### config.mk
export PLATFORM = ihp-sg13g2
export DESIGN_NAME = axi_master_arbiter
export DESIGN_NICKNAME = d
export VERILOG_FILES = /design/src/rtl/axi_core_pkg.sv /design/src/rtl/rr_pick2.sv /design/src/rtl/axi_master_arbiter.sv
export SDC_FILE = /design/constraint.sdc
export NUM_CORES = 1
export LEC_CHECK = 0
export ABC_AREA = 1
export ABC_CLOCK_PERIOD_IN_PS = 1780
export CAP_MARGIN = 25
export CORE_MARGIN = 22
export CORE_UTILIZATION = 47
export DETAILED_ROUTE_END_ITERATION = 16
export DONT_BUFFER_PORTS = 1
export PLACE_DENSITY = 0.67
export SLEW_MARGIN = 20
export SYNTH_ARGS = -nofsm -noshare
export SYNTH_HDL_FRONTEND = slang
export SYNTH_HIERARCHICAL = 1
export SYNTH_SLANG_ARGS = --single-unit
### constraint.sdc
create_clock -name aclk -period 1.78 [get_ports aclk]
set_input_delay 0.178 -clock aclk [delete_from_list [all_inputs] [get_ports aclk]]
set_output_delay 0.178 -clock aclk [all_outputs]
set_load 0.1 [all_outputs]
### src/rtl/axi_core_pkg.sv
// Shared definitions for the AXI master arbiter: FSM encodings and default timeout.
package axi_core_pkg;

   typedef enum logic [1:0] {
      ST_IDLE = 2'd0,
      ST_WAIT = 2'd1,
      ST_RESP = 2'd2
   } state_t;

   localparam int unsigned TIMEOUT_CYCLES_DEFAULT = 255;

endpackage

### src/rtl/rr_pick2.sv
// Two-way round-robin winner selection; ptr names the requester that wins a tie.
module rr_pick2
   import axi_core_pkg::*;
(
   input  logic [1:0] req,
   input  logic       ptr,
   output logic [1:0] gnt
);

   always_comb begin
      gnt = req;
      if (req == 2'b11) begin
         gnt = ptr ? 2'b10 : 2'b01;
      end
   end

endmodule

### src/rtl/axi_master_arbiter.sv
// Arbitrates two requesters onto a single read/write master with round-robin
// fairness, a WAIT timeout and a one-cycle registered completion.
module axi_master_arbiter
   import axi_core_pkg::*;
#(
   parameter int unsigned DATA_WIDTH     = 32,
   parameter int unsigned ADDR_WIDTH     = 32,
   parameter int unsigned TIMEOUT_CYCLES = TIMEOUT_CYCLES_DEFAULT
) (
   input  logic                    aclk,
   input  logic                    aresetn,
   input  logic [1:0]              req,
   input  logic [1:0]              req_we,
   input  logic [2*ADDR_WIDTH-1:0] req_addr,
   input  logic [2*DATA_WIDTH-1:0] req_wdata,
   output logic [1:0]              ack,
   output logic                    err,
   output logic [DATA_WIDTH-1:0]   rdata,
   output logic [1:0]              grant,
   output logic                    m_start_write,
   output logic                    m_start_read,
   output logic [ADDR_WIDTH-1:0]   m_addr,
   output logic [DATA_WIDTH-1:0]   m_wdata,
   input  logic                    m_write_done,
   input  logic                    m_read_done,
   input  logic [DATA_WIDTH-1:0]   m_rdata,
   input  logic                    m_busy
);

   localparam int unsigned CNT_W = $clog2(TIMEOUT_CYCLES + 1);

   state_t                state_q, state_d;
   logic                  ptr_q, ptr_d;
   logic [CNT_W-1:0]      cnt_q, cnt_d;
   logic                  we_q, we_d;
   logic [1:0]            ack_d, grant_d;
   logic                  err_d, start_w_d, start_r_d;
   logic [DATA_WIDTH-1:0] rdata_d, wdata_d;
   logic [ADDR_WIDTH-1:0] addr_d;
   logic [1:0]            pick_gnt;
   logic                  sel;
   logic                  done_ok;

   rr_pick2 u_pick (
      .req (req),
      .ptr (ptr_q),
      .gnt (pick_gnt)
   );

   assign sel     = pick_gnt[1];
   assign done_ok = we_q ? m_write_done : m_read_done;

   // Next-state and next-output logic
   always_comb begin
      state_d   = state_q;
      ptr_d     = ptr_q;
      cnt_d     = cnt_q;
      we_d      = we_q;
      ack_d     = 2'b00;
      err_d     = 1'b0;
      rdata_d   = rdata;
      grant_d   = grant;
      start_w_d = 1'b0;
      start_r_d = 1'b0;
      addr_d    = m_addr;
      wdata_d   = m_wdata;

      case (state_q)
         ST_IDLE: begin
            if (!m_busy && (req != 2'b00)) begin
               addr_d    = sel ? req_addr[2*ADDR_WIDTH-1:ADDR_WIDTH] : req_addr[ADDR_WIDTH-1:0];
               wdata_d   = sel ? req_wdata[2*DATA_WIDTH-1:DATA_WIDTH] : req_wdata[DATA_WIDTH-1:0];
               we_d      = req_we[sel];
               grant_d   = pick_gnt;
               start_w_d = req_we[sel];
               start_r_d = ~req_we[sel];
               cnt_d     = '0;
               state_d   = ST_WAIT;
            end
         end
         ST_WAIT: begin
            // A matching done wins over a timeout landing on the same edge
            if (done_ok) begin
               ack_d   = grant;
               rdata_d = we_q ? '0 : m_rdata;
               ptr_d   = grant[0];
               state_d = ST_RESP;
            end else if (cnt_q == CNT_W'(TIMEOUT_CYCLES - 1)) begin
               ack_d   = grant;
               err_d   = 1'b1;
               rdata_d = '0;
               ptr_d   = grant[0];
               state_d = ST_RESP;
            end else begin
               cnt_d = cnt_q + CNT_W'(1);
            end
         end
         ST_RESP: begin
            grant_d = 2'b00;
            rdata_d = '0;
            state_d = ST_IDLE;
         end
         default: begin
            grant_d = 2'b00;
            state_d = ST_IDLE;
         end
      endcase
   end

   // State and output registers
   always_ff @(posedge aclk or negedge aresetn) begin
      if (!aresetn) begin
         state_q       <= ST_IDLE;
         ptr_q         <= 1'b0;
         cnt_q         <= '0;
         we_q          <= 1'b0;
         ack           <= 2'b00;
         err           <= 1'b0;
         rdata         <= '0;
         grant         <= 2'b00;
         m_start_write <= 1'b0;
         m_start_read  <= 1'b0;
         m_addr        <= '0;
         m_wdata       <= '0;
      end else begin
         state_q       <= state_d;
         ptr_q         <= ptr_d;
         cnt_q         <= cnt_d;
         we_q          <= we_d;
         ack           <= ack_d;
         err           <= err_d;
         rdata         <= rdata_d;
         grant         <= grant_d;
         m_start_write <= start_w_d;
         m_start_read  <= start_r_d;
         m_addr        <= addr_d;
         m_wdata       <= wdata_d;
      end
   end

endmodule

==> flow_summary.yaml, run 1 <==
clock_network:
  ctsResizeCount: 0
  cts_sinks: 115
  htree_levels: 5
  clockRootBuffer: "buf_8"
  clockBufferDepth: 3
  clock_latency_ps: 360
  cts_tree: "built"
  cts_buffers: 49
  path_clk_slew_ps: 20
  post-cts-setup-buffers: 0
grt:
  metal2_usage_pct: 24.0
  grt_pass1_vias: 4884
  grt_remaining_overflow: 0
  track_usage_pct: 9.82
  antenna_found_initial: 0
  use_metal4_pct: 0.539
  grtUsagemetal3_pct: 15.7
  busiest_layer: "Metal2"
  grt_first_pass_wirelength_um: 38600
  grt_max_degree: 93
placement:
  hpwlAfterDp_um: 18500
  portBuffers: 0
  place_ws_ps: 508
  placed_cells: 623
  gp_congestion: 0.640
pwr:
  combPwrFrac_pct: 11.0
  finalPower_mw: 14.6
  sequentialPowerShare_pct: 63.5
  ir_worst_vdd_uv: 27200
  p_sw_mw: 6.15
  power.leakage_nw: 609
  swShare_pct: 42.3
  clock_power_share_pct: 25.4
  p_per_area_nw_per_um2: 1120
  p_int_mw: 8.40
critical_path:
  path_class: "reg2reg"
  crit_path_max_incr_delay_ps: 390
  cp-end-kind: "flip-flop"
  critPathRequiredTime_ps: 2010
  cp.arrival_ps: 1750
  path_max_fanout: 7
  crit_path_start_kind: "flip-flop"
  slowest_stage: "dlygate4sd3_1"
  path_cells: "inv_4 > a21oi_2 > inv_2 > buf_2 > buf_1 > buf_1 > o21ai_1 > dlygate4sd3_1 > o21ai_1"
layout:
  drive_gt1_share_pct: 9.22
  antenna_cells: 0
  finalNonFillerCells: 781
  mostFrequentLayoutCells: "o21ai_1 (136), nand2_1 (117), dfrbpq_1 (115)"
  layout.nets: 939
  layout_commonest_cell: "o21ai_1"
  syn_to_final_growth_pct: 31.9
floorplan:
  tapCellCount: 0
  die_w_um: 189
  placementRows: 38
  ios: 272
  die_area_sq_um: 35700
  initial_utilization_pct: 47.6
  fp.coreArea_sq_um: 20800
  die_y_um: 189
sta:
  maxSlewHeadroom_pct: 80.3
  finalWorstSetupSlack_ps: 265
  min_period_ps: 1510
  finalSetupViolCount: 0
  setup_tns_ps: 0
  fin_hold_ws_ps: -53.0
  min_period_over_period_pct: 85.1
  drv_fanout: 2
  fin_worst_skew_ps: 4.67
  final_hold_viol_count: 69
  rsz0062_at_grt: "false"
  slew_viol_final: 0
  worstMarginPinSlew_ps: 493
  max_freq_mhz: 660
route:
  drc_errors: 0
  dr.pass1.iters: 4
  wirelength_um: 27100
  wl_per_cell_um: 34.7
  antenna_left: 0
  num_vias: 5077
  drtIter0Drc: 345
  avgViaCountPerCell: 6.50
synth:
  netlist_instances: 601
  yosys_warnings: 4
  synth-seq-cells: 115
  avgSynthCellArea_sq_um: 16.4
  synth.distinct_cells: 21
  synth_fp_nets: 770
  syn-cell-area_sq_um: 9870
  ys_seq_area_share_pct: 57.1
job:
  drv_cap: 0
status:
  status: "finished, violations left"
  violations: "hold timing, fanout limit"
hold_path:
  hp-class: "in2async"
-- cell usage after synthesis (all sizes together) --
master | instances | area, sq um
nand2 | 122 | 904
inv | 16 | 102
o21ai | 136 | 1230
nand3 | 71 | 644
nand3b | 3 | 38.1
nand2b | 67 | 608
a21oi | 11 | 111
xnor2 | 1 | 14.5
dfrbpq | 115 | 5630
nor2 | 10 | 79.8
nor2b | 5 | 49.0
buf | 44 | 452
-- metrics by stage --
| step | hold slack [ps] | instance area [sq um] | util (%) |
|---|---|---|---|
| 6_report | -53.0 | 13000 | 62.7 |
| 2_1_floorplan | 270 | 9870 | - |
| 4_1_cts | 0.260 | 12900 | 62.4 |
| 5_1_grt | 0.655 | 13000 | 62.7 |
| 3_3_place_gp | 289 | 9910 | 47.8 |
| 3_5_place_dp | 291 | 9910 | 47.8 |
-- routing by layer --
metal	wire [um]	vias to the layer above
Metal2	13200	2413
Metal1	-	2451
Metal3	12600	209
Metal4	1330	4
Metal5	4	-
-- power groups by stage --
| stage | Combinational (mW) | Clock [mW] | Sequential, mW |
|---|---|---|---|
| 2_1_floorplan | 1.17 | 0 | 8.93 |
| 3_3_place_gp | 1.33 | 0 | 9.28 |
| 6_report | 1.60 | 3.70 | 9.25 |
| 5_1_grt | 1.80 | 3.88 | 9.35 |
| 3_5_place_dp | 1.42 | 0 | 9.27 |
| 4_1_cts | 1.55 | 3.73 | 9.27 |
-- kinds of logic after synthesis --
family                    after synthesis  share of synthesized area [%]
DFF                                   115                           57.1
AOI/OAI and AO/OA                     147                           13.6
buffers and inverters                  60                           5.61
and+or+nand+nor                       278                           23.5
xor gates and xnor gates                1                          0.147
-- flip-flops by register name (all words and copies together), names as in the netlist, 2 cells and up --
name / cells
state_q: 2
rdata: 32
m_wdata: 32
ack: 2
cnt_q: 8
m_addr: 32
grant: 2
-- final timing paths --
kind	from	end	slack, ps	depth (start not counted)
worst min register to register	cnt_q[6]$_DFFE_PN0P_	cnt_q[6]$_DFFE_PN0P_	310	2
worst min-delay path	aresetn	cnt_q[5]$_DFFE_PN0P_	-50	0
min in group aclk	req_addr[31]	m_addr[31]$_DFFE_PN0P_	20	3
worst max-delay path	ptr_q$_DFFE_PN0P_	m_addr[29]$_DFFE_PN0P_	270	9
worst max register to register	ptr_q$_DFFE_PN0P_	m_addr[29]$_DFFE_PN0P_	270	9
max in group asynchronous	aresetn	m_addr[12]$_DFFE_PN0P_	1000	3
-- worst max-delay path, delay by kind of cell, from the launching register on --
kind | cells | cell delay, ps
compound gates | 3 | 220
buf+inv | 6 | 960
flops | 1 | 210
-- timing repair --
item / 4_1_cts / 5_1_grt
endpoints found under the setup margin: 0 / 0
endpoints found under the hold margin: 110 / 2
hold buffers: 89 / 3
-- final cells by class --
class / instances / area [sq um]
multi-input combinational: 426 / 3680
clock inverter: 13 / 70.8
clock buffer: 49 / 1500
timing repair buffer: 162 / 2030
inverter: 16 / 102
sequential: 115 / 5630
fill: 968 / 7730
Note: power is estimated with default switching activity, not from simulation.
==> run 2, diff against run 1 <==
--- a/config.mk
+++ b/config.mk
@@ -12,7 +12,7 @@
 export CORE_UTILIZATION = 47
 export DETAILED_ROUTE_END_ITERATION = 16
 export DONT_BUFFER_PORTS = 1
-export PLACE_DENSITY = 0.67
+export PLACE_DENSITY_LB_ADDON = 0.12
 export SLEW_MARGIN = 20
 export SYNTH_ARGS = -nofsm -noshare
 export SYNTH_HDL_FRONTEND = slang
==> flow_summary.yaml, run 2 (synthesis gave the netlist of run 1 again) <==
critical_path:
  cp-end-kind: "flip-flop"
  path_max_fanout: 8
  r2r_end: "m_addr[31]$_DFFE_PN0P_"
  crit_path_start_kind: "flip-flop"
  reg2reg_from: "ptr_q$_DFFE_PN0P_"
  reg2reg_depth: 10
  r2r_slack_ps: 210
  critPathRequiredTime_ps: 2020
  cp.arrival_ps: 1820
  path_class: "reg2reg"
floorplan:
  tapCellCount: 0
  die_y_um: 189
  initial_utilization_pct: 47.6
  fp.coreArea_sq_um: 20800
  ios: 272
  placementRows: 38
  die_w_um: 189
  die_area_sq_um: 35700
layout:
  drive_gt1_share_pct: 9.00
  fin_area_sq_um: 13200
  fillers: 962
  register_area_sq_um: 5630
  layout_commonest_cell: "o21ai_1"
  multi_input_area_sq_um: 3680
  syn_to_final_growth_pct: 33.6
  reg_top3: "m_addr (32), m_wdata (32), rdata (32)"
  mostFrequentLayoutCells: "o21ai_1 (136), nand2_1 (117), dfrbpq_1 (115)"
  post-route-util_pct: 63.5
  layout.nets: 947
  antenna_cells: 0
clock_network:
  htree_levels: 5
  path_clk_slew_ps: 30
  cts_tree: "built"
  clockBufferDepth: 3
  clockRootBuffer: "buf_8"
  post-cts-setup-buffers: 0
  cts_buffers: 49
  clock_latency_ps: 370
  cts_sinks: 115
route:
  drtIter0Drc: 314
  antenna_left: 0
  wirelength_um: 26200
  num_vias: 4906
  drc_errors: 0
  dr.pass1.iters: 6
  avgViaCountPerCell: 6.22
  wl_per_cell_um: 33.2
grt:
  grt_first_pass_wirelength_um: 38000
  grt_pass1_vias: 4847
  antenna_found_initial: 0
  grt_remaining_overflow: 0
  grt_max_degree: 112
  track_usage_pct: 9.68
sta:
  drv_fanout: 1
  slew_viol_final: 0
  worstMarginPinSlew_ps: 479
  setup_tns_ps: 0
  final_hold_viol_count: 109
  finalSetupViolCount: 0
  maxSlewHeadroom_pct: 80.9
  min_period_ps: 1570
  fin_worst_skew_ps: 11.8
  rsz0062_at_grt: "false"
  max_freq_mhz: 635
  finalWorstSetupSlack_ps: 205
  min_period_over_period_pct: 88.5
  fin_hold_ws_ps: -57.5
placement:
  placed_area_sq_um: 9960
  hpwlAfterDp_um: 18500
  place_ws_ps: 463
  gp_congestion: 0.632
  portBuffers: 0
pwr:
  power.leakage_nw: 601
  ir_worst_vdd_uv: 9850
  finalPower_mw: 14.6
  p_per_area_nw_per_um2: 1100
hold_path:
  hp-class: "in2async"
job:
  drv_cap: 0
status:
  violations: "hold timing, fanout limit"
  status: "finished, violations left"
==> run 2: power breakdown <==
group          total (mW)  switching [mW]  internal [mW]
clock network        3.73            1.05           2.68
logic                1.60           0.907          0.694
registers            9.23            4.16           5.06
==> run 2: worst max-delay path, cell delays in order, from the launching register on <==
cell and delay [ps]:
dfrbpq_1 210, inv_4 30, a21oi_2 50, inv_2 90, buf_2 160, buf_1 140, buf_1 170, nand2b_1 90
o21ai_1 50, dlygate4sd3_1 390, o21ai_1 60
==> run 2: layer usage <==
layer / part of all wire (%) / wire length, um / global-route usage (%)
Metal2: 54 / 14300 / 25.0
Metal3: 42 / 11100 / 14.7
Metal4: 3.0 / 792 / 0.213
Metal5: 0.24 / 62 / 0
==> run 2: layout make-up <==
cell class	instances	area share (%)
clock inverters	13	0.537
inverters	16	0.771
flip-flops and latches	115	42.7
repair buffers	170	16.6
multi-input cells	426	27.9
clock buffers	49	11.4
==> run 2: what timing repair did <==
action	in CTS	in global routing
hold buffers	94	7
hold endpoints to repair	89	7
gates resized for setup	0	0
setup endpoints to repair	0	0
==> run 2: how the worst max path moves through the flow <==
| stage | startpoint | endpoint | slack (ps) |
|---|---|---|---|
| floorplan | cnt_q[3]$_DFFE_PN0P_ | rdata[26]$_DFFE_PN0P_ | 880 |
| global placement | cnt_q[3]$_DFFE_PN0P_ | rdata[25]$_DFFE_PN0P_ | 500 |
| detailed placement | req[0] | m_wdata[31]$_DFFE_PN0P_ | 460 |
| CTS | ptr_q$_DFFE_PN0P_ | m_wdata[0]$_DFFE_PN0P_ | 250 |
| global route | ptr_q$_DFFE_PN0P_ | m_addr[31]$_DFFE_PN0P_ | 80 |
| finish | ptr_q$_DFFE_PN0P_ | m_addr[31]$_DFFE_PN0P_ | 210 |
==> run 2: metrics by stage <==
stage	hold WS, ps	instances
floorplan	270	601
global placement	285	626
detailed placement	292	626
CTS	1.41	782
global route	0.865	789
finish	-57.5	789
==> run 3, diff against run 2 <==
--- a/config.mk
+++ b/config.mk
@@ -6,7 +6,7 @@
 export NUM_CORES = 1
 export LEC_CHECK = 0
 export ABC_AREA = 1
-export ABC_CLOCK_PERIOD_IN_PS = 1780
+export ABC_CLOCK_PERIOD_IN_PS = 1300
 export CAP_MARGIN = 25
 export CORE_MARGIN = 22
 export CORE_UTILIZATION = 47
@@ -16,5 +16,4 @@
 export SLEW_MARGIN = 20
 export SYNTH_ARGS = -nofsm -noshare
 export SYNTH_HDL_FRONTEND = slang
-export SYNTH_HIERARCHICAL = 1
 export SYNTH_SLANG_ARGS = --single-unit
==> constraint.sdc (replaced) <==
create_clock -name aclk -period 1.3 [get_ports aclk]
set_input_delay 0.13 -clock aclk [delete_from_list [all_inputs] [get_ports aclk]]
set_output_delay 0.13 -clock aclk [all_outputs]
set_load 0.1 [all_outputs]
==> flow_summary.yaml, run 3 <==
clock_network:
  clock_latency_ps: 360
  clockBufferDepth: 3
  cts_sinks: 115
  clockRootBuffer: "buf_8"
  cts_buffers: 49
  post-cts-setup-buffers: 0
  path_clk_slew_ps: 20
  cts_tree: "built"
  htree_levels: 5
grt:
  track_usage_pct: 11.2
  grt_pass1_vias: 5857
  grt_remaining_overflow: 0
  grt_first_pass_wirelength_um: 44700
  antenna_found_initial: 0
  grt_max_degree: 116
critical_path:
  crit_path_max_incr_delay_ps: 350
  cp.arrival_ps: 1430
  cp-end-kind: "flip-flop"
  path_class: "in2reg"
  path_max_fanout: 8
  path_cells: "dlygate4sd3_1 > inv_1 > o21ai_1 > buf_4 > buf_1 > buf_1 > o21ai_1 > o21ai_1"
  crit_path_start_kind: "input port"
  critPathRequiredTime_ps: 1520
  slowest_stage: "dlygate4sd3_1"
  path_common_cell: "o21ai_1"
synth:
  syn-cell-area_sq_um: 9830
  ys_seq_area_share_pct: 57.3
  synth_fp_nets: 771
  synth.distinct_cells: 22
  synth_top_area_share_pct: 57.3
  yosys-top-cells-area: "dfrbpq_1 (57%), o21ai_1 (13%), nand2_1 (8.6%), nand3_1 (6.6%), nor2_1 (5.3%)"
  netlist_top_cells_count: "o21ai_1 (136), nand2_1 (116), dfrbpq_1 (115), nand3_1 (72), nor2_1 (72)"
  netlist_instances: 602
  synth_top_area_cell: "dfrbpq_1"
  avgSynthCellArea_sq_um: 16.3
  synth_ff_type: "dfrbpq_1"
  yosys_warnings: 1
  yosysMostFrequentCell: "o21ai_1"
  synth-seq-cells: 115
status:
  violations: "fanout limit"
  status: "finished, violations left"
sta:
  finalSetupViolCount: 0
  min_period_ps: 1210
  min_period_over_period_pct: 93.1
  drv_fanout: 3
  max_freq_mhz: 826
  slew_viol_final: 0
  maxSlewHeadroom_pct: 81.9
  fin_worst_skew_ps: 6.80
  setup_tns_ps: 0
  rsz0062_at_grt: "false"
  worstMarginPinSlew_ps: 453
  final_hold_viol_count: 0
layout:
  reg_top3: "m_addr (32), m_wdata (32), rdata (32)"
  layout.nets: 1121
  layout_commonest_cell: "dlygate4sd3_1"
  fin_area_sq_um: 15100
  syn_to_final_growth_pct: 53.5
  drive_gt1_share_pct: 8.20
  mostFrequentLayoutCells: "dlygate4sd3_1 (169), buf_1 (156), o21ai_1 (136)"
  antenna_cells: 0
route:
  wirelength_um: 30400
  drc_errors: 0
  wl_per_cell_um: 31.6
  drtIter0Drc: 447
  dr.pass1.iters: 5
  antenna_left: 0
  avgViaCountPerCell: 6.11
  num_vias: 5887
floorplan:
  fp.coreArea_sq_um: 20800
  placementRows: 38
  initial_utilization_pct: 47.4
  die_area_sq_um: 35600
  ios: 272
  die_w_um: 189
  die_y_um: 189
  tapCellCount: 0
hold_path:
  hp-class: "in2async"
placement:
  gp_congestion: 0.612
  placed_area_sq_um: 10700
  portBuffers: 0
  hpwlAfterDp_um: 19500
pwr:
  ir_worst_vdd_uv: 38700
  p_per_area_nw_per_um2: 1290
  power.leakage_nw: 518
job:
  drv_cap: 0
run 3: cell count changes in the layout (fill, tap and decap cells not counted), moves of 5 or more:
cell,previous run,this run
buf_2,2,8
nor2_1,8,72
dlygate4sd3_1,101,169
inv_1,23,28
nand2b_1,67,3
buf_1,63,156
run 3: cell type report:
| type | count | area, sq um |
|---|---|---|
| inverter | 16 | 88.9 |
| clock buffer | 49 | 1500 |
| sequential | 115 | 5630 |
| fill | 832 | 5670 |
| clock inverter | 13 | 70.8 |
| multi-input combinational | 426 | 3560 |
| timing repair buffer | 344 | 4220 |
run 3: worst max-delay path: cells and delay by family:
| family | cells | cell delay (ps) |
|---|---|---|
| AO/OA/AOI/OAI | 3 | 340 |
| buffers and inverters | 5 | 950 |
run 3: logic make-up after synthesis:
kind of cell | after synthesis | synth area share, %
simple gates | 280 | 22.7
compound gates | 145 | 13.4
flops | 115 | 57.3
buf+inv | 61 | 6.44
xor+xnor | 1 | 0.148
run 3: stage by stage:
step | instances | worst slack (ps) | hold slack, ps | util [%] | total power, mW
after detailed placement | 730 | 133 | 242 | 51.3 | 13.9
after floorplan | 602 | 400 | 227 | - | 12.6
after CTS | 951 | 148 | -94.7 | 71.4 | 19.3
after global routing | 963 | 22.1 | 27.2 | 72.7 | 20.2
after global placement | 730 | 188 | 242 | 51.3 | 13.8
final | 963 | 89.3 | 12.3 | 72.7 | 19.5
run 3: final timing paths:
path / cells past startpoint / to / slack [ps] / start
max in group asynchronous: 3 / m_wdata[17]$_DFFE_PN0P_ / 380 / aresetn
min in group aclk: 4 / grant[1]$_DFFE_PN0P_ / 60 / m_busy
hold / removal: 1 / m_wdata[22]$_DFFE_PN0P_ / 10 / aresetn
setup reg to reg: 6 / m_addr[12]$_DFFE_PN0P_ / 100 / ptr_q$_DFFE_PN0P_
setup / recovery: 8 / m_addr[12]$_DFFE_PN0P_ / 90 / req[0]
hold reg to reg: 2 / m_wdata[7]$_DFFE_PN0P_ / 280 / m_wdata[7]$_DFFE_PN0P_
run 3: metal layers:
layer	GRT usage [%]	routed length [um]	share of wire [%]	vias up
Metal1	-	-	-	2820
Metal2	30.0	16200	53	2748
Metal3	15.6	11900	39	317
Metal4	1.08	2210	7.3	2
Metal5	0	16	0.053	-
run 3: repair_timing:
action                     in CTS  in global routing
hold endpoints to repair      191                 72
setup endpoints to repair       0                  2
gates resized for setup         0                  1
hold buffers                  159                 12
run 3: report_power, final:
group          internal [mW]  total (mW)  switching (mW)
Combinational           1.42        7.28            5.85
Clock                   3.67        5.12            1.45
Sequential              6.59        7.10           0.511
Total                   11.7        19.5            7.81
